### src/rtl/uart_pkg.sv
// Shared encodings for the multi-parameter UART receiver: parity modes, FSM states,
// FIFO entry layout and the 2-of-3 vote helper.
package uart_pkg;

    localparam logic [1:0] PAR_NONE = 2'd0;
    localparam logic [1:0] PAR_ODD  = 2'd1;
    localparam logic [1:0] PAR_EVEN = 2'd2;

    typedef enum logic [2:0] {
        ST_IDLE   = 3'd0,
        ST_START  = 3'd1,
        ST_DATA   = 3'd2,
        ST_PARITY = 3'd3,
        ST_STOP   = 3'd4
    } rx_state_t;

    localparam int DATA_LSB = 0;
    localparam int PERR     = 8;
    localparam int FERR     = 9;
    localparam int BRK      = 10;
    localparam int ENTRY_W  = 11;

    function automatic logic maj3(input logic a, input logic b, input logic c);
        return (a & b) | (a & c) | (b & c);
    endfunction

endpackage

### src/rtl/uart_rx_fifo.sv
// First-word-fall-through FIFO for received frames; the head entry is visible
// combinationally whenever the FIFO is not empty.
module uart_rx_fifo
    import uart_pkg::*;
#(
    parameter int ENTRY_W = uart_pkg::ENTRY_W,
    parameter int FIFO_AW = 4
) (
    input  logic               sys_clk,
    input  logic               sys_rst_n,
    input  logic               i_wr,
    input  logic [ENTRY_W-1:0] i_wdata,
    input  logic               i_rd,
    output logic [ENTRY_W-1:0] o_rdata,
    output logic               o_full,
    output logic               o_empty,
    output logic [FIFO_AW:0]   o_level
);

    logic [ENTRY_W-1:0] r_mem [2**FIFO_AW];
    logic [FIFO_AW:0]   r_wr_ptr;
    logic [FIFO_AW:0]   r_rd_ptr;
    logic               w_wr_en;
    logic               w_rd_en;

    assign o_empty = (r_wr_ptr == r_rd_ptr);
    assign o_full  = (r_wr_ptr[FIFO_AW] != r_rd_ptr[FIFO_AW]) &&
                     (r_wr_ptr[FIFO_AW-1:0] == r_rd_ptr[FIFO_AW-1:0]);
    assign o_level = r_wr_ptr - r_rd_ptr;
    assign o_rdata = r_mem[r_rd_ptr[FIFO_AW-1:0]];

    // A pop frees the head slot in the same cycle, so a write while full is still safe.
    assign w_rd_en = i_rd && !o_empty;
    assign w_wr_en = i_wr && (!o_full || w_rd_en);

    always_ff @(posedge sys_clk or negedge sys_rst_n) begin
        if (!sys_rst_n) begin
            r_wr_ptr <= '0;
            r_rd_ptr <= '0;
        end else begin
            if (w_wr_en) r_wr_ptr <= r_wr_ptr + 1'b1;
            if (w_rd_en) r_rd_ptr <= r_rd_ptr + 1'b1;
        end
    end

    always_ff @(posedge sys_clk) begin
        if (w_wr_en) r_mem[r_wr_ptr[FIFO_AW-1:0]] <= i_wdata;
    end

endmodule

### src/rtl/uart_rx_mp.sv
// Runtime-configurable UART receiver (5-8 data bits, parity, 1/2 stop bits) with
// 3-sample majority voting, per-frame error flags and a buffered FWFT output.
//
// state     | meaning
// ----------+-----------------------------------------------------------
// ST_IDLE   | waiting for a synchronised 1->0 edge, config latched on it
// ST_START  | voting the start bit; a majority 1 is treated as a glitch
// ST_DATA   | sampling N data bits LSB-first
// ST_PARITY | sampling and checking the parity bit
// ST_STOP   | sampling 1 or 2 stop bits; frame pushed at last vote
module uart_rx_mp
    import uart_pkg::*;
#(
    parameter int DIV_W   = 16,
    parameter int FIFO_AW = 4
) (
    input  logic               sys_clk,
    input  logic               sys_rst_n,
    input  logic               uart_rx,
    input  logic [DIV_W-1:0]   cfg_div,
    input  logic [1:0]         cfg_data_bits,
    input  logic [1:0]         cfg_parity,
    input  logic               cfg_stop2,
    output logic [7:0]         rx_data,
    output logic               rx_perr,
    output logic               rx_ferr,
    output logic               rx_brk,
    output logic               rx_valid,
    input  logic               rx_ready,
    output logic               rx_overrun,
    input  logic               clr_overrun,
    output logic               rx_busy,
    output logic [FIFO_AW:0]   fifo_level
);

    localparam logic [DIV_W-1:0] DIV_MIN = DIV_W'(8);

    rx_state_t          r_state;
    logic [1:0]         r_sync;
    logic               r_hist;
    logic [DIV_W-1:0]   r_cnt;
    logic [DIV_W-1:0]   r_div;
    logic [2:0]         r_nbits_m1;
    logic [1:0]         r_par;
    logic               r_stop2;
    logic [2:0]         r_idx;
    logic               r_s0;
    logic               r_s1;
    logic [7:0]         r_data;
    logic               r_perr;
    logic               r_ferr;
    logic               r_brk;
    logic               r_parbit;
    logic               r_brk_hold;
    logic               r_push;
    logic [ENTRY_W-1:0] r_entry;
    logic               r_overrun;

    logic               w_rx;
    logic               w_start;
    logic [DIV_W-1:0]   w_q;
    logic [DIV_W-1:0]   w_h;
    logic [DIV_W-1:0]   w_tq;
    logic               w_wrap;
    logic               w_at_tq;
    logic               w_vote;
    logic               w_par_en;
    logic               w_par_exp;
    logic               w_brk_n;
    logic               w_ferr_n;
    logic               w_pop;
    logic               w_full;
    logic               w_empty;
    logic [ENTRY_W-1:0] w_head;

    assign w_rx    = r_sync[1];
    assign w_start = r_hist && !w_rx && !r_brk_hold;

    assign w_q     = r_div >> 2;
    assign w_h     = r_div >> 1;
    assign w_tq    = w_q + w_h;
    assign w_wrap  = (r_cnt == r_div - DIV_W'(1));
    assign w_at_tq = (r_cnt == w_tq);
    assign w_vote  = maj3(r_s0, r_s1, w_rx);

    assign w_par_en  = (r_par == PAR_ODD) || (r_par == PAR_EVEN);
    assign w_par_exp = (r_par == PAR_ODD) ? ~^r_data : ^r_data;

    // Break needs an all-zero frame up to and including the first stop bit.
    assign w_brk_n  = r_brk || (!w_vote && r_idx == 3'd0 && r_data == 8'd0 && !r_parbit);
    assign w_ferr_n = r_ferr || !w_vote;

    always_ff @(posedge sys_clk or negedge sys_rst_n) begin
        if (!sys_rst_n) begin
            r_sync     <= 2'b11;
            r_hist     <= 1'b1;
        end else begin
            r_sync     <= {r_sync[0], uart_rx};
            r_hist     <= w_rx;
        end
    end

    always_ff @(posedge sys_clk or negedge sys_rst_n) begin
        if (!sys_rst_n) begin
            r_state    <= ST_IDLE;
            r_cnt      <= '0;
            r_div      <= DIV_MIN;
            r_nbits_m1 <= 3'd7;
            r_par      <= PAR_NONE;
            r_stop2    <= 1'b0;
            r_idx      <= 3'd0;
            r_s0       <= 1'b1;
            r_s1       <= 1'b1;
            r_data     <= 8'd0;
            r_perr     <= 1'b0;
            r_ferr     <= 1'b0;
            r_brk      <= 1'b0;
            r_parbit   <= 1'b0;
            r_brk_hold <= 1'b0;
            r_push     <= 1'b0;
            r_entry    <= '0;
        end else begin
            r_push <= 1'b0;
            if (r_state == ST_IDLE) begin
                if (w_rx) r_brk_hold <= 1'b0;
                if (w_start) begin
                    r_div      <= (cfg_div < DIV_MIN) ? DIV_MIN : cfg_div;
                    r_nbits_m1 <= {1'b1, cfg_data_bits};
                    r_par      <= cfg_parity;
                    r_stop2    <= cfg_stop2;
                    r_cnt      <= '0;
                    r_idx      <= 3'd0;
                    r_data     <= 8'd0;
                    r_perr     <= 1'b0;
                    r_ferr     <= 1'b0;
                    r_brk      <= 1'b0;
                    r_parbit   <= 1'b0;
                    r_state    <= ST_START;
                end
            end else begin
                r_cnt <= w_wrap ? '0 : r_cnt + DIV_W'(1);
                if (r_cnt == w_q) r_s0 <= w_rx;
                if (r_cnt == w_h) r_s1 <= w_rx;
                case (r_state)
                    ST_START: begin
                        if (w_at_tq && w_vote) r_state <= ST_IDLE;
                        else if (w_wrap)       r_state <= ST_DATA;
                    end
                    ST_DATA: begin
                        if (w_at_tq) r_data[r_idx] <= w_vote;
                        if (w_wrap) begin
                            if (r_idx == r_nbits_m1) begin
                                r_idx   <= 3'd0;
                                r_state <= w_par_en ? ST_PARITY : ST_STOP;
                            end else begin
                                r_idx <= r_idx + 3'd1;
                            end
                        end
                    end
                    ST_PARITY: begin
                        if (w_at_tq) begin
                            r_parbit <= w_vote;
                            r_perr   <= (w_vote != w_par_exp);
                        end
                        if (w_wrap) r_state <= ST_STOP;
                    end
                    ST_STOP: begin
                        if (w_at_tq) begin
                            r_ferr <= w_ferr_n;
                            r_brk  <= w_brk_n;
                            // Completing at the last vote leaves slack for the next start edge.
                            if (r_idx == {2'b00, r_stop2}) begin
                                r_push     <= 1'b1;
                                r_entry    <= {w_brk_n, w_ferr_n, r_perr, r_data};
                                r_brk_hold <= w_brk_n;
                                r_state    <= ST_IDLE;
                            end
                        end else if (w_wrap) begin
                            r_idx <= r_idx + 3'd1;
                        end
                    end
                    default: r_state <= ST_IDLE;
                endcase
            end
        end
    end

    assign w_pop = rx_ready && !w_empty;

    always_ff @(posedge sys_clk or negedge sys_rst_n) begin
        if (!sys_rst_n)                      r_overrun <= 1'b0;
        else if (r_push && w_full && !w_pop) r_overrun <= 1'b1;
        else if (clr_overrun)                r_overrun <= 1'b0;
    end

    uart_rx_fifo #(
        .ENTRY_W (ENTRY_W),
        .FIFO_AW (FIFO_AW)
    ) u_fifo (
        .sys_clk   (sys_clk),
        .sys_rst_n (sys_rst_n),
        .i_wr      (r_push),
        .i_wdata   (r_entry),
        .i_rd      (w_pop),
        .o_rdata   (w_head),
        .o_full    (w_full),
        .o_empty   (w_empty),
        .o_level   (fifo_level)
    );

    // Stale RAM contents stay hidden while the FIFO is empty.
    assign rx_valid   = !w_empty;
    assign rx_data    = w_empty ? 8'd0 : w_head[DATA_LSB +: 8];
    assign rx_perr    = !w_empty && w_head[PERR];
    assign rx_ferr    = !w_empty && w_head[FERR];
    assign rx_brk     = !w_empty && w_head[BRK];
    assign rx_overrun = r_overrun;
    assign rx_busy    = (r_state != ST_IDLE);

endmodule

### config.mk
export PLATFORM = asap7
export DESIGN_NAME = uart_rx_mp
export DESIGN_NICKNAME = d
export VERILOG_FILES = /design/src/rtl/uart_pkg.sv /design/src/rtl/uart_rx_fifo.sv /design/src/rtl/uart_rx_mp.sv
export SDC_FILE = /design/constraint.sdc
export NUM_CORES = 1
export LEC_CHECK = 0
export BUFFER_PORTS_ARGS = -buffer_cell BUFx2_ASAP7_75t_R
export CORE_MARGIN = 1
export CORE_UTILIZATION = 30
export CORNER = TC
export DETAILED_ROUTE_END_ITERATION = 10
export MAX_ROUTING_LAYER = M5
export PLACE_DENSITY = 0.5
export SYNTH_ARGS = -nofsm -noshare
export SYNTH_HDL_FRONTEND = slang
export SYNTH_SLANG_ARGS = --single-unit
### constraint.sdc
# times in ps, capacitances in fF
create_clock -name sys_clk -period 640 [get_ports sys_clk]
set_input_delay 160 -clock sys_clk [delete_from_list [all_inputs] [get_ports sys_clk]]
set_output_delay 160 -clock sys_clk [all_outputs]
set_load 1 [all_outputs]
; Word-level counts from Yosys, hierarchy flattened
; Memory sizes are Yosys's and may differ from the RTL's.
; Cells that the tools add are included.
; Widths: inputs -> output; s select.
[totals]
memories = 1
ff_bits = 84
output_inout_bits = 19
mem_bits_rw = 176
wordCells = 172
in_bits = 26
[op_classes]
n_addsub = 7
mux = 57
bitwise = 6
magnitude_cmp = 3
n_eq_ne = 26
reduce_logical = 50
[memory_table]
columns = name, depth, width, rd, rd_clocked_by_memory_dff, write_ports, line_no
row1 = u_fifo.r_mem, 16, 11, 1, 0, 1, uart_rx_fifo.sv:20  ; logic [ENTRY_W-1:0] r_mem [2**FIFO_AW];
[ops]
columns = op, n
row1 = $mux 16, 4
row2 = $mux 3, 16
row3 = $mux 8, 5
row4 = $eq 16x16->1, 2
row5 = $mux 1, 28
row6 = $ne 3x3->1 const B, 7
row7 = $add 14x15->16, 1
row8 = $add 16x1->16 const B, 1
row9 = $eq 16x14->1, 1
row10 = $eq 16x15->1, 1
row11 = $logic_and 1x1->1, 16
row12 = $lt 16x4->1 const B, 1
row13 = $sub 16x1->16 const B, 1
row14 = $pmux 3 s4, 1
row15 = $reduce_bool 2->1, 6
row16 = $add 5x1->5 const B, 2
row17 = $reduce_and 3->1, 3
row18 = $bwmux 8, 1
row19 = $logic_not 8->1, 1
row20 = $reduce_and 4->1, 2
row21 = $reduce_xnor 8->1, 1
row22 = $reduce_xor 8->1, 1
row23 = $logic_not 1->1, 7
row24 = $reduce_and 7->1, 1
row25 = other kinds (26), 39

; Depth between registers and ports, before layout
; Gate-level depths: netlist (run 1).
[logic_depth]
word_depth = 12
mapped_depth = 13
depth_no_buf = 10

; Cells and area by module
; A second synthesis (run 1) with hierarchy kept.
[hier_totals]
hier_cells = 1678
hier_area_um2 = 224.255
[by_module_without_submodules]
columns = mod, area_per_inst_um2, cells_per_inst, seq_area_each_um2, instances
row1 = uart_rx_fifo, 131.497, 979, 55.112, 1
row2 = uart_rx_mp, 92.758, 699, 28.052, 1

; Worst setup path before layout (run 1)
; No wires, ideal clock.
[synth_path]
path_kind = reg-to-reg
from = reg r_div[1]
to = reg r_state[2]
setup_time_ps = 26.6
period_less_slack_ps = 474.1
path_slack_ps = 165.9
stages_incl_launch_ff = 12
arrival_ps = 447.6
cell_sequence = DFFASRHQNx1 BUFx3 AND5x1 AND5x1 AND3x1 XNOR2x2 AND4x1 AND4x1 INVx1 OA211x2 OR4x1 OAI21x1
[synth_via]
elab_chain_len = 6
[synth_rtl]
columns = element, line_no
row1 = start: declaration, uart_rx_mp.sv:42  ; logic [DIV_W-1:0] r_div;
row2 = start signal: assignment, uart_rx_mp.sv:127  ; r_div <= (cfg_div < DIV_MIN) ? DIV_MIN : cfg_div;
row3 = $add 14x15->16, uart_rx_mp.sv:81  ; assign w_tq = w_q + w_h;
row4 = $eq 16x16->1, uart_rx_mp.sv:83  ; assign w_at_tq = (r_cnt == w_tq);
row5 = $logic_and 1x1->1, uart_rx_mp.sv:146  ; if (w_at_tq && w_vote) r_state <= ST_IDLE;
row6 = $mux 3, uart_rx_mp.sv:146
row7 = $pmux 3 s4, uart_rx_mp.sv:144  ; case (r_state)
row8 = $mux 3, uart_rx_mp.sv:124  ; if (r_state == ST_IDLE) begin
row9 = end signal: assignment, uart_rx_mp.sv:154  ; r_state <= w_par_en ? ST_PARITY : ST_STOP;
row10 = end: declaration, uart_rx_mp.sv:38  ; rx_state_t r_state;
; Several ways; a longest one is shown, not always the timed one.
; A chain may end at the register's enable or synchronous reset.

; Worst setup path in the final report (run 1)
[layout_path]
from = reg u_fifo.r_rd_ptr[1]
to = out rx_ferr
[layout_via]
elab_chain_len = 3
[layout_rtl]
columns = element, line_no
row1 = start: declaration, uart_rx_fifo.sv:22  ; logic [FIFO_AW:0] r_rd_ptr;
row2 = start signal: assignment, uart_rx_fifo.sv:42  ; if (w_rd_en) r_rd_ptr <= r_rd_ptr + 1'b1;
row3 = branches (longest 2 deep; another with $mem_v2 16x11), n/a
row4 = $logic_and 1x1->1 *, uart_rx_mp.sv:215  ; assign rx_ferr = !w_empty && w_head[FERR];
row5 = end: declaration, uart_rx_mp.sv:26  ; output logic rx_ferr,
; Mark *: on every way between the ends.

==> results.txt, run 1 <==
----------------------------------------------------
[CTS]
  Root buffer cell ... BUFx8_ASAP7_75t_R
  Clock tree from TritonCTS ... done
  CTS clock-pin slew for the worst setup and hold paths ... 16 ps
  Number of buffers created by CTS ... 17
  Bufs on Longest Clock Path ... 3
  Number of buffers inserted by hold repair at cts ... 0
  Source-to-sink clock delay at the later pin of the worst-skew pair ... 91 ps
  Buffers inserted during post-CTS setup optimization ... 0
  Post-cts repair resize count ... 0
  H-tree levels ... 1
  Number of clock sinks seen by CTS ... 260

[Min path]
  Tightest Hold Check Type ... register to register

[STA]
  Achievable frequency ... 1.65 GHz
  Period utilization ... 94.7%
  Transition time at the pin with the least slew margin ... 250 ps
  Final worst clock skew ... 10.3 ps
  Setup repair after global routing missed its margin ... no
  Setup Viol. Count Final ... 0
  Post-route setup TNS ... 0 ps
  Post-layout minimum cycle time ... 606 ps
  Max Transition Viols Final ... 0
  Max-Slew Margin vs Limit ... 21.9%
  Number of failing hold endpoints at the final stage ... 0

[Yosys]
  Number of storage elements in the synthesis netlist ... 260
  Fraction of the yosys area taken by sequential cells ... 36.9%
  Synthesized netlist cell count ... 1761
  Ys flop type ... DFFHQNx1_ASAP7_75t_R
  Share of synthesized registers carrying an async set or reset ... 32.3%
  Number of warnings reported in the yosys synthesis log ... 1
  Number of distinct library cell variants in the gate-level netlist after synthesis ... 44
  Mean Syn Cell Area ... 0.128 µm²
  Post-Synthesis Cell Area ... 225 µm²

[Finish]
  Filler-free cell count of the finished design ... 2046
  Diodes inserted ... 0
  Most common cell after layout, fill and taps aside ... AND3x1_ASAP7_75t_R
  Most frequent cells in the layout ... 218 x AND3x1_ASAP7_75t_R, 176 x DFFHQNx1_ASAP7_75t_R, 172 x INVx1_ASAP7_75t_R
  Fraction of final layout cells with drive strength greater than 1 ... 25.2%
  Net total in the final layout ... 1811
  Synth-to-Final Area Change ... 5.73%

[Floorplanning]
  Top-level I/O count ... 45
  Initial core utilization ... 30.2%
  Core Box Area ... 745 µm²
  Floorplan die height ... 29.4 µm
  Die width ... 29.4 µm
  Placement Rows ... 101
  Total die area ... 864 µm²

[Drt]
  Total Wirelength ... 5.58 mm
  Number of search-and-repair iterations in the first detailed-routing pass ... 4
  Via density per instance ... 7.78
  Initial detailed-routing violation count ... 432
  Detailed-route DRC error count ... 0
  Via count of the routed design ... 15900
  Detail-routed net length per standard cell ... 2.73 µm
  Routed Antenna Nets ... 0

[Flow run]
  Max-capacitance violation count ... 0

[Global route]
  Remaining Overflow, GRT ... 0
  Overall routing resource usage ... 9.88%
  Number of global-route vias before repair ... 13900
  Wire length of the first global-routing pass ... 8.31 mm
  Maximum number of pins on one net before global-route repair ... 69

[Power]
  Total power per unit cell area ... 8610 nW/µm²
  Maximum resistive drop on vdd ... 3.31 mV
  Leakage dissipation ... 200 nW

[Critical path]
  Crit path max fanout ... 68
  Crit-path leading delay family ... compound AO/OA/AOI/OAI gates
  Slack of the worst reg-to-reg path ... 104 ps
  Max incr delay on CP ... 86 ps
  Arrival time at the worst endpoint ... 446 ps
  Critical Path, Cell by Cell ... BUFx6f, OA211x2, OR3x1, OA211x2, OA21x2, BUFx2
  Buffers plus inverters on the worst setup path ... 2
  Required time of the worst setup path ... 480 ps
  Worst path slowest cell ... OA211x2_ASAP7_75t_R
  Type of the worst setup path ... register to output pin
  Setup crit end kind ... output pin
  Element type at the critical path start ... register
  Most numerous cell on the critical path ... OA211x2_ASAP7_75t_R

[Placement]
  Cells after DPL ... 2016
  Port Buf Inserts ... 44
  Total half-perimeter wirelength after legalization and detailed placement ... 3.79 mm
  Gpl congestion ... 0.635

[Run status]
  Run status ... completed

----------------------------------------------------
==> state kept, by name, indices dropped and copies added, names as in the netlist, 2 cells and up <==
name             flops
r_sync               2
r_data               8
u_fifo.r_wr_ptr      5
r_nbits_m1           2
r_div               16
r_entry             11
r_state              3
u_fifo.r_rd_ptr      5
r_par                2
r_idx                3
u_fifo.r_mem       176
r_cnt               16
==> area by class of cell <==
type                            count  area, µm²
Tap cell                          253       7.38
Inverter                          173       7.58
Multi-Input combinational cell   1166        122
Clock buffer                       24       6.60
Clock inverter                      6      0.831
Sequential cell                   260       83.2
Timing Repair Buffer               80       6.55
Tie cell                           84       3.67
Fill cell                        3495        507
==> cell families after synthesis <==
kind of cell	count (synthesis)	synth area share, %
flops	260	36.9
simple gates	588	23.6
fa+ha+maj	4	0.330
xor+xnor	89	6.35
other cells	1	0.0194
buf+inv	334	8.72
compound gates	485	24.1
==> per-layer routing <==
| metal | vias up | GRT usage, % | wire (µm) |
|---|---|---|---|
| M1 | 5986 | - | - |
| M2 | 9103 | 20.3 | 2550 |
| M3 | 759 | 14.5 | 2590 |
| M4 | 61 | 1.42 | 384 |
| M5 | 0 | 0.774 | 61 |
| M6 | 0 | - | 0 |
| M7 | - | - | 0 |
==> per-stage QoR <==
stage	total power, mW	worst slack (ps)	cell area, µm²	hold WS (ps)	utilization, %
final	2.05	33.8	238	46.2	32.0
after global routing	2.12	11.6	238	47.9	32.0
after CTS	2.06	26.5	238	46.6	32.0
after detailed placement	1.65	111	231	47.1	31.0
after global placement	1.65	118	231	48.2	31.0
after floorplan	1.49	166	229	46.6	-
==> report_power, final <==
part	switching [mW]	total [mW]	internal [mW]
clock network	0.188	0.412	0.223
registers	0.0805	0.575	0.495
logic	0.520	1.06	0.544
total	0.789	2.05	1.26
==> synthesized netlist by cell type, types with 2 or more instances <==
master | count | area share, %
FAx1_ASAP7_75t_R | 3 | 0.27
AND4x1_ASAP7_75t_R | 16 | 0.72
OA21x2_ASAP7_75t_R | 81 | 3.7
AND2x2_ASAP7_75t_R | 35 | 1.4
OA31x2_ASAP7_75t_R | 3 | 0.29
OR2x2_ASAP7_75t_R | 16 | 0.62
OR3x1_ASAP7_75t_R | 66 | 2.6
NAND3x1_ASAP7_75t_R | 4 | 0.28
NAND2x1_ASAP7_75t_R | 154 | 6.0
DFFHQNx1_ASAP7_75t_R | 176 | 23
AND5x1_ASAP7_75t_R | 7 | 0.36
AO211x2_ASAP7_75t_R | 2 | 0.21
OR5x1_ASAP7_75t_R | 11 | 0.57
AO21x2_ASAP7_75t_R | 3 | 0.14
AOI22x1_ASAP7_75t_R | 3 | 0.19
BUFx3_ASAP7_75t_R | 5 | 0.19
AO22x1_ASAP7_75t_R | 12 | 0.70
AO21x1_ASAP7_75t_R | 88 | 3.4
AO32x1_ASAP7_75t_R | 5 | 0.26
AO221x1_ASAP7_75t_R | 3 | 0.19
AND3x1_ASAP7_75t_R | 218 | 8.5
DFFASRHQNx1_ASAP7_75t_R | 84 | 14
OA22x2_ASAP7_75t_R | 6 | 0.39
NOR2x1_ASAP7_75t_R | 28 | 1.1
INVx1_ASAP7_75t_R | 172 | 3.3
OR4x1_ASAP7_75t_R | 30 | 1.4
XOR2x2_ASAP7_75t_R | 24 | 1.7
XNOR2x1_ASAP7_75t_R | 2 | 0.16
BUFx2_ASAP7_75t_R | 154 | 5.0
XNOR2x2_ASAP7_75t_R | 63 | 4.5
AOI211x1_ASAP7_75t_R | 2 | 0.16
OA211x2_ASAP7_75t_R | 103 | 5.3
AOI21x1_ASAP7_75t_R | 154 | 8.0
OAI22x1_ASAP7_75t_R | 8 | 0.52
OAI21x1_ASAP7_75t_R | 11 | 0.57
==> final timing paths <==
| path | from | endpoint | depth (start not counted) |
|---|---|---|---|
| max | u_fifo.r_rd_ptr[1]$_DFFE_PN0P_ | rx_ferr | 6 |
| min | r_sync[0]$_DFF_PN1_ | r_sync[1]$_DFF_PN1_ | 1 |
| max reg2reg | r_div[4]$_DFFE_PN0P_ | r_brk_hold$_DFFE_PN0P_ | 11 |
| min reg2reg | r_sync[0]$_DFF_PN1_ | r_sync[1]$_DFF_PN1_ | 1 |
| max in group asynchronous | sys_rst_n | u_fifo.r_wr_ptr[1]$_DFFE_PN0P_ | 2 |
| min in group asynchronous | sys_rst_n | r_div[0]$_DFFE_PN0P_ | 1 |
Power figures use the tool's default switching activity.
==> run 2: changes to the inputs <==
--- a/config.mk
+++ b/config.mk
@@ -5,6 +5,7 @@
 export SDC_FILE = /design/constraint.sdc
 export NUM_CORES = 1
 export LEC_CHECK = 0
+export ABC_AREA = 1
 export BUFFER_PORTS_ARGS = -buffer_cell BUFx2_ASAP7_75t_R
 export CORE_MARGIN = 1
 export CORE_UTILIZATION = 30
==> results.txt, run 2 <==
----------------------------------------------------
[Drt]
  Initial detailed-routing violation count ... 347
  Total Wirelength ... 4.93 mm
  Detailed-route DRC error count ... 0
  M4 wire length ... 252 µm
  Routed wire length on M3 ... 2.39 mm
  Via count of the routed design ... 14100
  M2 WL ... 2.20 mm
  Detail-routed net length per standard cell ... 2.49 µm
  Via density per instance ... 7.13
  Number of search-and-repair iterations in the first detailed-routing pass ... 5
  Routed Antenna Nets ... 0

[Power]
  Combinational power share ... 57.9%
  P_sw ... 1.01 mW
  Power share of the sequential group ... 26.0%
  Switch share ... 42.0%
  PnR Total Power ... 2.41 mW
  Total power per unit cell area ... 10400 nW/µm²
  Clock power frac ... 16.1%
  Leakage dissipation ... 180 nW
  Maximum resistive drop on vdd ... 4.36 mV
  Internal Pwr Total ... 1.40 mW

[Yosys]
  Share of synthesized registers carrying an async set or reset ... 32.3%
  Synthesized netlist cell count ... 1674
  Mean Syn Cell Area ... 0.131 µm²
  Area share of the leading cell type in the synthesized netlist ... 23.4%
  Number of distinct library cell variants in the gate-level netlist after synthesis ... 43
  Number of warnings reported in the yosys synthesis log ... 1
  Ys flop type ... DFFHQNx1_ASAP7_75t_R
  Cell taking the most area after synthesis ... DFFHQNx1_ASAP7_75t_R
  Commonest cells in the netlist ... 301 x AO21x1_ASAP7_75t_R, 279 x NOR2x1_ASAP7_75t_R, 176 x DFFHQNx1_ASAP7_75t_R
  Number of storage elements in the synthesis netlist ... 260
  Leading cell type by number of instances after synthesis ... AO21x1_ASAP7_75t_R
  Fraction of the yosys area taken by sequential cells ... 37.9%
  Cell types with the largest area share after synthesis ... DFFHQNx1_ASAP7_75t_R 23%, DFFASRHQNx1_ASAP7_75t_R 15%, AO21x1_ASAP7_75t_R 12%
  Post-Synthesis Cell Area ... 219 µm²

[Finish]
  Fraction of final layout cells with drive strength greater than 1 ... 19.7%
  Fin area ... 233 µm²
  Most frequent cells in the layout ... 301 x AO21x1_ASAP7_75t_R, 279 x NOR2x1_ASAP7_75t_R, 176 x DFFHQNx1_ASAP7_75t_R
  Diodes inserted ... 0
  Synth-to-Final Area Change ... 5.99%
  FILL cells ... 3375
  Post-layout utilization of the core ... 32.2%
  Total area of multi-input combinational cells ... 121 µm²
  Area used by sequential logic in the layout ... 83.2 µm²
  Filler-free cell count of the finished design ... 1976
  Most common cell after layout, fill and taps aside ... AO21x1_ASAP7_75t_R
  Number of flip-flops in the largest register ... 176
  Net total in the final layout ... 1747

[STA]
  Achievable frequency ... 1.63 GHz
  Setup repair after global routing missed its margin ... no
  Transition time at the pin with the least slew margin ... 222 ps
  Period utilization ... 95.6%
  Number of failing hold endpoints at the final stage ... 0
  Max-Slew Margin vs Limit ... 30.6%
  Setup Viol. Count Final ... 0
  Max Transition Viols Final ... 0
  Post-route setup TNS ... 0 ps
  Final worst clock skew ... 8.93 ps
  Post-layout minimum cycle time ... 612 ps

[CTS]
  Number of clock sinks seen by CTS ... 260
  H-tree levels ... 1
  Root buffer cell ... BUFx8_ASAP7_75t_R
  CTS clock-pin slew for the worst setup and hold paths ... 18 ps
  Number of buffers inserted by hold repair at cts ... 0
  Number of buffers created by CTS ... 16
  Source-to-sink clock delay at the later pin of the worst-skew pair ... 88 ps
  Clock tree from TritonCTS ... done
  Bufs on Longest Clock Path ... 3

[Placement]
  Gpl congestion ... 0.626
  Cells after DPL ... 1948
  Total half-perimeter wirelength after legalization and detailed placement ... 3.46 mm
  Standard cell area after detailed placement ... 226 µm²
  Port Buf Inserts ... 44

[Critical path]
  Critical Path, Cell by Cell ... BUFx3, NOR2x1, INVx1, BUFx6f, OA21x2, OA21x2, AO221x1, AOI21x1, BUFx2
  R2r startpoint ... r_div[2]$_DFFE_PN0P_
  Buffers plus inverters on the worst setup path ... 4
  Crit-path leading delay family ... buffers and inverters
  R2r worst-path depth ... 12
  Type of the worst setup path ... register to output pin
  Setup crit end kind ... output pin
  Max incr delay on CP ... 71 ps
  Slack of the worst reg-to-reg path ... 114 ps
  Worst path slowest cell ... DFFASRHQNx1_ASAP7_75t_R
  Element type at the critical path start ... register
  Most numerous cell on the critical path ... OA21x2_ASAP7_75t_R
  Capture instance of the worst register-to-register path ... r_cnt[15]$_DFFE_PN0P_
  Arrival time at the worst endpoint ... 452 ps
  Crit path max fanout ... 26
  Required time of the worst setup path ... 480 ps

[Min path]
  Cell count of the worst hold path ... 1
  Sink of the worst hold path ... r_sync[1]$_DFF_PN1_
  Tightest Hold Check Type ... register to register
  Launch instance of the worst min-delay path ... r_sync[0]$_DFF_PN1_

[Global route]
  Number of global-route vias before repair ... 12600
  Wire length of the first global-routing pass ... 7.41 mm
  Maximum number of pins on one net before global-route repair ... 55
  Overall routing resource usage ... 9.08%
  Remaining Overflow, GRT ... 0

[Floorplanning]
  Placement Rows ... 99
  Floorplan die height ... 29.0 µm
  Total die area ... 844 µm²
  Core Box Area ... 722 µm²
  Initial core utilization ... 30.4%
  Top-level I/O count ... 45
  Die width ... 29.0 µm

[Run status]
  Run status ... completed

[Flow run]
  Max-capacitance violation count ... 0

----------------------------------------------------
[run 2: cell count changes in the layout (fill, tap and decap cells not counted), sizes merged, moves of 20 or more]
cell	delta
NOR2	+252
AO21	+211
AND3	-184
AOI21	-112
OA211	-89
XOR2	+62
INV	-50
XNOR2	-45
OR3	-44
NAND2	-40
OAI21	+34
OR4	-23
AND2	-20
[run 2: power by group through the flow]
stage	sequential, mW	clock (mW)	combinational, mW
floorplan	0.563	0	1.31
global placement	0.642	0	1.40
detailed placement	0.642	0	1.41
CTS	0.628	0.395	1.41
global route	0.633	0.411	1.47
finish	0.627	0.389	1.40
[run 2: logic make-up (layout without fill, tap and decap cells)]
logic type                 count (synthesis)  after routing  share of synthesized area [%]
AOI/OAI and AO/OA                        550            550                           25.4
and+or+nand+nor                          511            511                           21.8
DFF                                      260            260                           37.9
buffers and inverters                    242            213                           6.79
xor gates and xnor gates                 106            106                           7.76
adders and majority gates                  4              4                          0.339
other                                      1             84                         0.0199
[run 2: worst max-delay path by stage]
stage / cells after the start / startpoint / end / slack, ps
after floorplan: 10 / u_fifo.r_rd_ptr[0]$_DFFE_PN0P_ / rx_data[1] / 184
after global placement: 7 / u_fifo.r_rd_ptr[0]$_DFFE_PN0P_ / rx_data[7] / 101
after detailed placement: 7 / u_fifo.r_rd_ptr[0]$_DFFE_PN0P_ / rx_brk / 103
after CTS: 7 / u_fifo.r_rd_ptr[0]$_DFFE_PN0P_ / rx_brk / 3
after global routing: 8 / u_fifo.r_rd_ptr[1]$_DFFE_PN0P_ / fifo_level[3] / 8
final: 9 / u_fifo.r_rd_ptr[1]$_DFFE_PN0P_ / rx_ferr / 28
[run 2: metal layers]
| metal | up-vias | part of all wire (%) | track usage [%] |
|---|---|---|---|
| M1 | 5567 | - | - |
| M2 | 8021 | 45 | 17.8 |
| M7 | - | 0 | - |
| M5 | 0 | 1.7 | 0.947 |
| M4 | 44 | 5.1 | 1.11 |
| M3 | 464 | 48 | 14.1 |
| M6 | 0 | 0 | - |
[run 2: layout make-up]
type / count / share of cell area (%)
multi-input combinational: 1171 / 52.2
sequential: 260 / 35.8
tap: 248 / 3.11
clock buffer: 24 / 2.73
inverter: 124 / 2.39
timing repair buffer: 61 / 2.10
tie: 84 / 1.58
clock inverter: 4 / 0.163
[run 2: through the flow]
stage                     hold WS [ps]  setup slack (ps)
after global routing              48.6              8.50
final                             46.0              28.2
after detailed placement          47.1               103
after global placement            47.2               101
after CTS                         46.3              3.45
after floorplan                   46.6               184
[run 2: repair_timing]
| action | 4_1_cts | 5_1_grt |
|---|---|---|
| setup buffers | 0 | 0 |
| resized for setup | 0 | 1 |
| setup endpoints to repair | 0 | 10 |
==> run 3: changes to the inputs <==
--- a/config.mk
+++ b/config.mk
@@ -13,6 +13,9 @@
 export DETAILED_ROUTE_END_ITERATION = 10
 export MAX_ROUTING_LAYER = M5
 export PLACE_DENSITY = 0.5
+export RECOVER_POWER = 100
+export REMOVE_ABC_BUFFERS = 1
+export SKIP_CTS_REPAIR_TIMING = 1
 export SYNTH_ARGS = -nofsm -noshare
 export SYNTH_HDL_FRONTEND = slang
 export SYNTH_SLANG_ARGS = --single-unit
==> results.txt, run 3 (same netlist as run 2, synthesis figures left out) <==
----------------------------------------------------
[Run status]
  Run status ... completed

[Drt]
  Initial detailed-routing violation count ... 266
  Routed wire length on M3 ... 2.34 mm
  M4 wire length ... 220 µm
  M2 WL ... 2.20 mm
  Detail-routed net length per standard cell ... 2.43 µm
  Via density per instance ... 7.13
  Detailed-route DRC error count ... 0
  Via count of the routed design ... 14200
  Routed Antenna Nets ... 0
  Number of search-and-repair iterations in the first detailed-routing pass ... 4
  Total Wirelength ... 4.83 mm

[Critical path]
  Critical path startpoint ... u_fifo.r_rd_ptr[1]$_DFFE_PN0P_
  Type of the worst setup path ... register to output pin
  R2r worst-path depth ... 13
  Setup crit end kind ... output pin
  Crit path max fanout ... 17
  Element type at the critical path start ... register
  Required time of the worst setup path ... 480 ps
  R2r startpoint ... r_div[7]$_DFFE_PN0P_
  Arrival time at the worst endpoint ... 448 ps
  CP endpoint ... rx_data[1]
  Slack of the worst reg-to-reg path ... 75 ps
  Capture instance of the worst register-to-register path ... r_entry[10]$_DFFE_PN0P_

[STA]
  Number of failing hold endpoints at the final stage ... 0
  Setup Viol. Count Final ... 0
  Final worst clock skew ... 8.46 ps
  Period utilization ... 95.0%
  Post-route setup TNS ... 0 ps
  Max Transition Viols Final ... 0
  Worst setup margin ... 31.8 ps
  Max-Slew Margin vs Limit ... 10.4%
  Achievable frequency ... 1.64 GHz
  Setup repair after global routing missed its margin ... no
  Post-layout minimum cycle time ... 608 ps
  Transition time at the pin with the least slew margin ... 287 ps

[Global route]
  Overall routing resource usage ... 8.93%
  Wire length of the first global-routing pass ... 7.31 mm
  Remaining Overflow, GRT ... 0
  Number of global-route vias before repair ... 12900
  Maximum number of pins on one net before global-route repair ... 55

[Floorplanning]
  Top-level I/O count ... 45
  Initial core utilization ... 30.4%
  Total die area ... 844 µm²
  Core Box Area ... 722 µm²
  Floorplan die height ... 29.0 µm
  Die width ... 29.0 µm
  Placement Rows ... 99

[CTS]
  Number of buffers created by CTS ... 17
  H-tree levels ... 1
  CTS clock-pin slew for the worst setup and hold paths ... 17 ps
  Bufs on Longest Clock Path ... 3
  Source-to-sink clock delay at the later pin of the worst-skew pair ... 89 ps
  Root buffer cell ... BUFx8_ASAP7_75t_R
  Clock tree from TritonCTS ... done
  Number of clock sinks seen by CTS ... 260

[Placement]
  Worst slack at placement ... 126 ps
  Port Buf Inserts ... 44
  Total half-perimeter wirelength after legalization and detailed placement ... 3.36 mm
  Gpl congestion ... 0.601
  Standard cell area after detailed placement ... 226 µm²
  Cells after DPL ... 1956

[Power]
  Total power per unit cell area ... 10400 nW/µm²
  P_sw ... 1.01 mW
  Leakage dissipation ... 180 nW
  Combinational power share ... 58.0%
  Internal Pwr Total ... 1.40 mW
  Switch share ... 41.9%
  Maximum resistive drop on vdd ... 3.77 mV
  Clock power frac ... 16.3%
  Power share of the sequential group ... 25.7%

[Min path]
  Tightest Hold Check Type ... register to register
  Cell count of the worst hold path ... 1

[Finish]
  Fin area ... 233 µm²
  Filler-free cell count of the finished design ... 1986
  Most common cell after layout, fill and taps aside ... AO21x1_ASAP7_75t_R
  Net total in the final layout ... 1756
  Number of flip-flops in the largest register ... 176
  Fraction of final layout cells with drive strength greater than 1 ... 19.9%
  Diodes inserted ... 0
  FILL cells ... 3349
  Most frequent cells in the layout ... 301 x AO21x1_ASAP7_75t_R, 280 x NOR2x1_ASAP7_75t_R, 176 x DFFHQNx1_ASAP7_75t_R
  Synth-to-Final Area Change ... 6.21%
  Post-layout utilization of the core ... 32.3%

[Flow run]
  Max-capacitance violation count ... 0

----------------------------------------------------
run 3: cell count changes in the layout (fill, tap and decap cells not counted), moves of 2 or more:
cell / delta
BUFx3_ASAP7_75t_R: -2
BUFx2_ASAP7_75t_R: +11
INVx1_ASAP7_75t_R: +2
INVx5_ASAP7_75t_R: -4
BUFx8_ASAP7_75t_R: +4
INVx8_ASAP7_75t_R: +2
run 3: area by class of cell:
| class | count | area (µm²) | area share (%) |
|---|---|---|---|
| clock buffer | 26 | 6.49 | 2.78 |
| clock inverter | 4 | 0.452 | 0.194 |
| inverter | 124 | 5.50 | 2.36 |
| multi-input combinational | 1171 | 121 | 52.0 |
| sequential | 260 | 83.2 | 35.7 |
| tap | 248 | 7.23 | 3.10 |
| tie | 84 | 3.67 | 1.58 |
| timing repair buffer | 69 | 5.37 | 2.30 |
run 3: routing by layer:
metal	GRT usage (%)	part of all wire [%]
M2	17.2	45
M3	14.1	49
M4	1.15	4.6
M5	0.747	1.5
M6	-	0
M7	-	0
run 3: power by group through the flow:
stage               combinational [mW]  sequential (mW)  clock [mW]
floorplan                         1.17            0.645           0
global placement                  1.41            0.636           0
detailed placement                1.42            0.637           0
CTS                               1.42            0.624       0.401
global route                      1.47            0.629       0.416
finish                            1.40            0.622       0.394
run 3: through the flow:
step	total power, mW	hold WS [ps]
final	2.42	47.4
after global placement	2.05	47.5
after CTS	2.44	47.1
after detailed placement	2.05	47.5
after floorplan	1.82	46.6
after global routing	2.52	49.8
run 3: worst min-delay path by stage:
stage                             start             endpoint
floorplan           r_sync[0]$_DFF_PN1_  r_sync[1]$_DFF_PN1_
global placement    r_sync[0]$_DFF_PN1_  r_sync[1]$_DFF_PN1_
detailed placement  r_sync[0]$_DFF_PN1_  r_sync[1]$_DFF_PN1_
CTS                 r_sync[0]$_DFF_PN1_  r_sync[1]$_DFF_PN1_
global route        r_sync[0]$_DFF_PN1_  r_sync[1]$_DFF_PN1_
finish              r_sync[0]$_DFF_PN1_  r_sync[1]$_DFF_PN1_
run 3: worst max-delay path, cell delays in order, from the launching register on:
cell	delay (ps)
DFFASRHQNx1_ASAP7_75t_R	61
INVx1_ASAP7_75t_R	68
BUFx2_ASAP7_75t_R	63
AO21x1_ASAP7_75t_R	25
AO21x1_ASAP7_75t_R	15
OA211x2_ASAP7_75t_R	26
OA21x2_ASAP7_75t_R	23
OAI21x1_ASAP7_75t_R	10
OA211x2_ASAP7_75t_R	41
BUFx2_ASAP7_75t_R	22
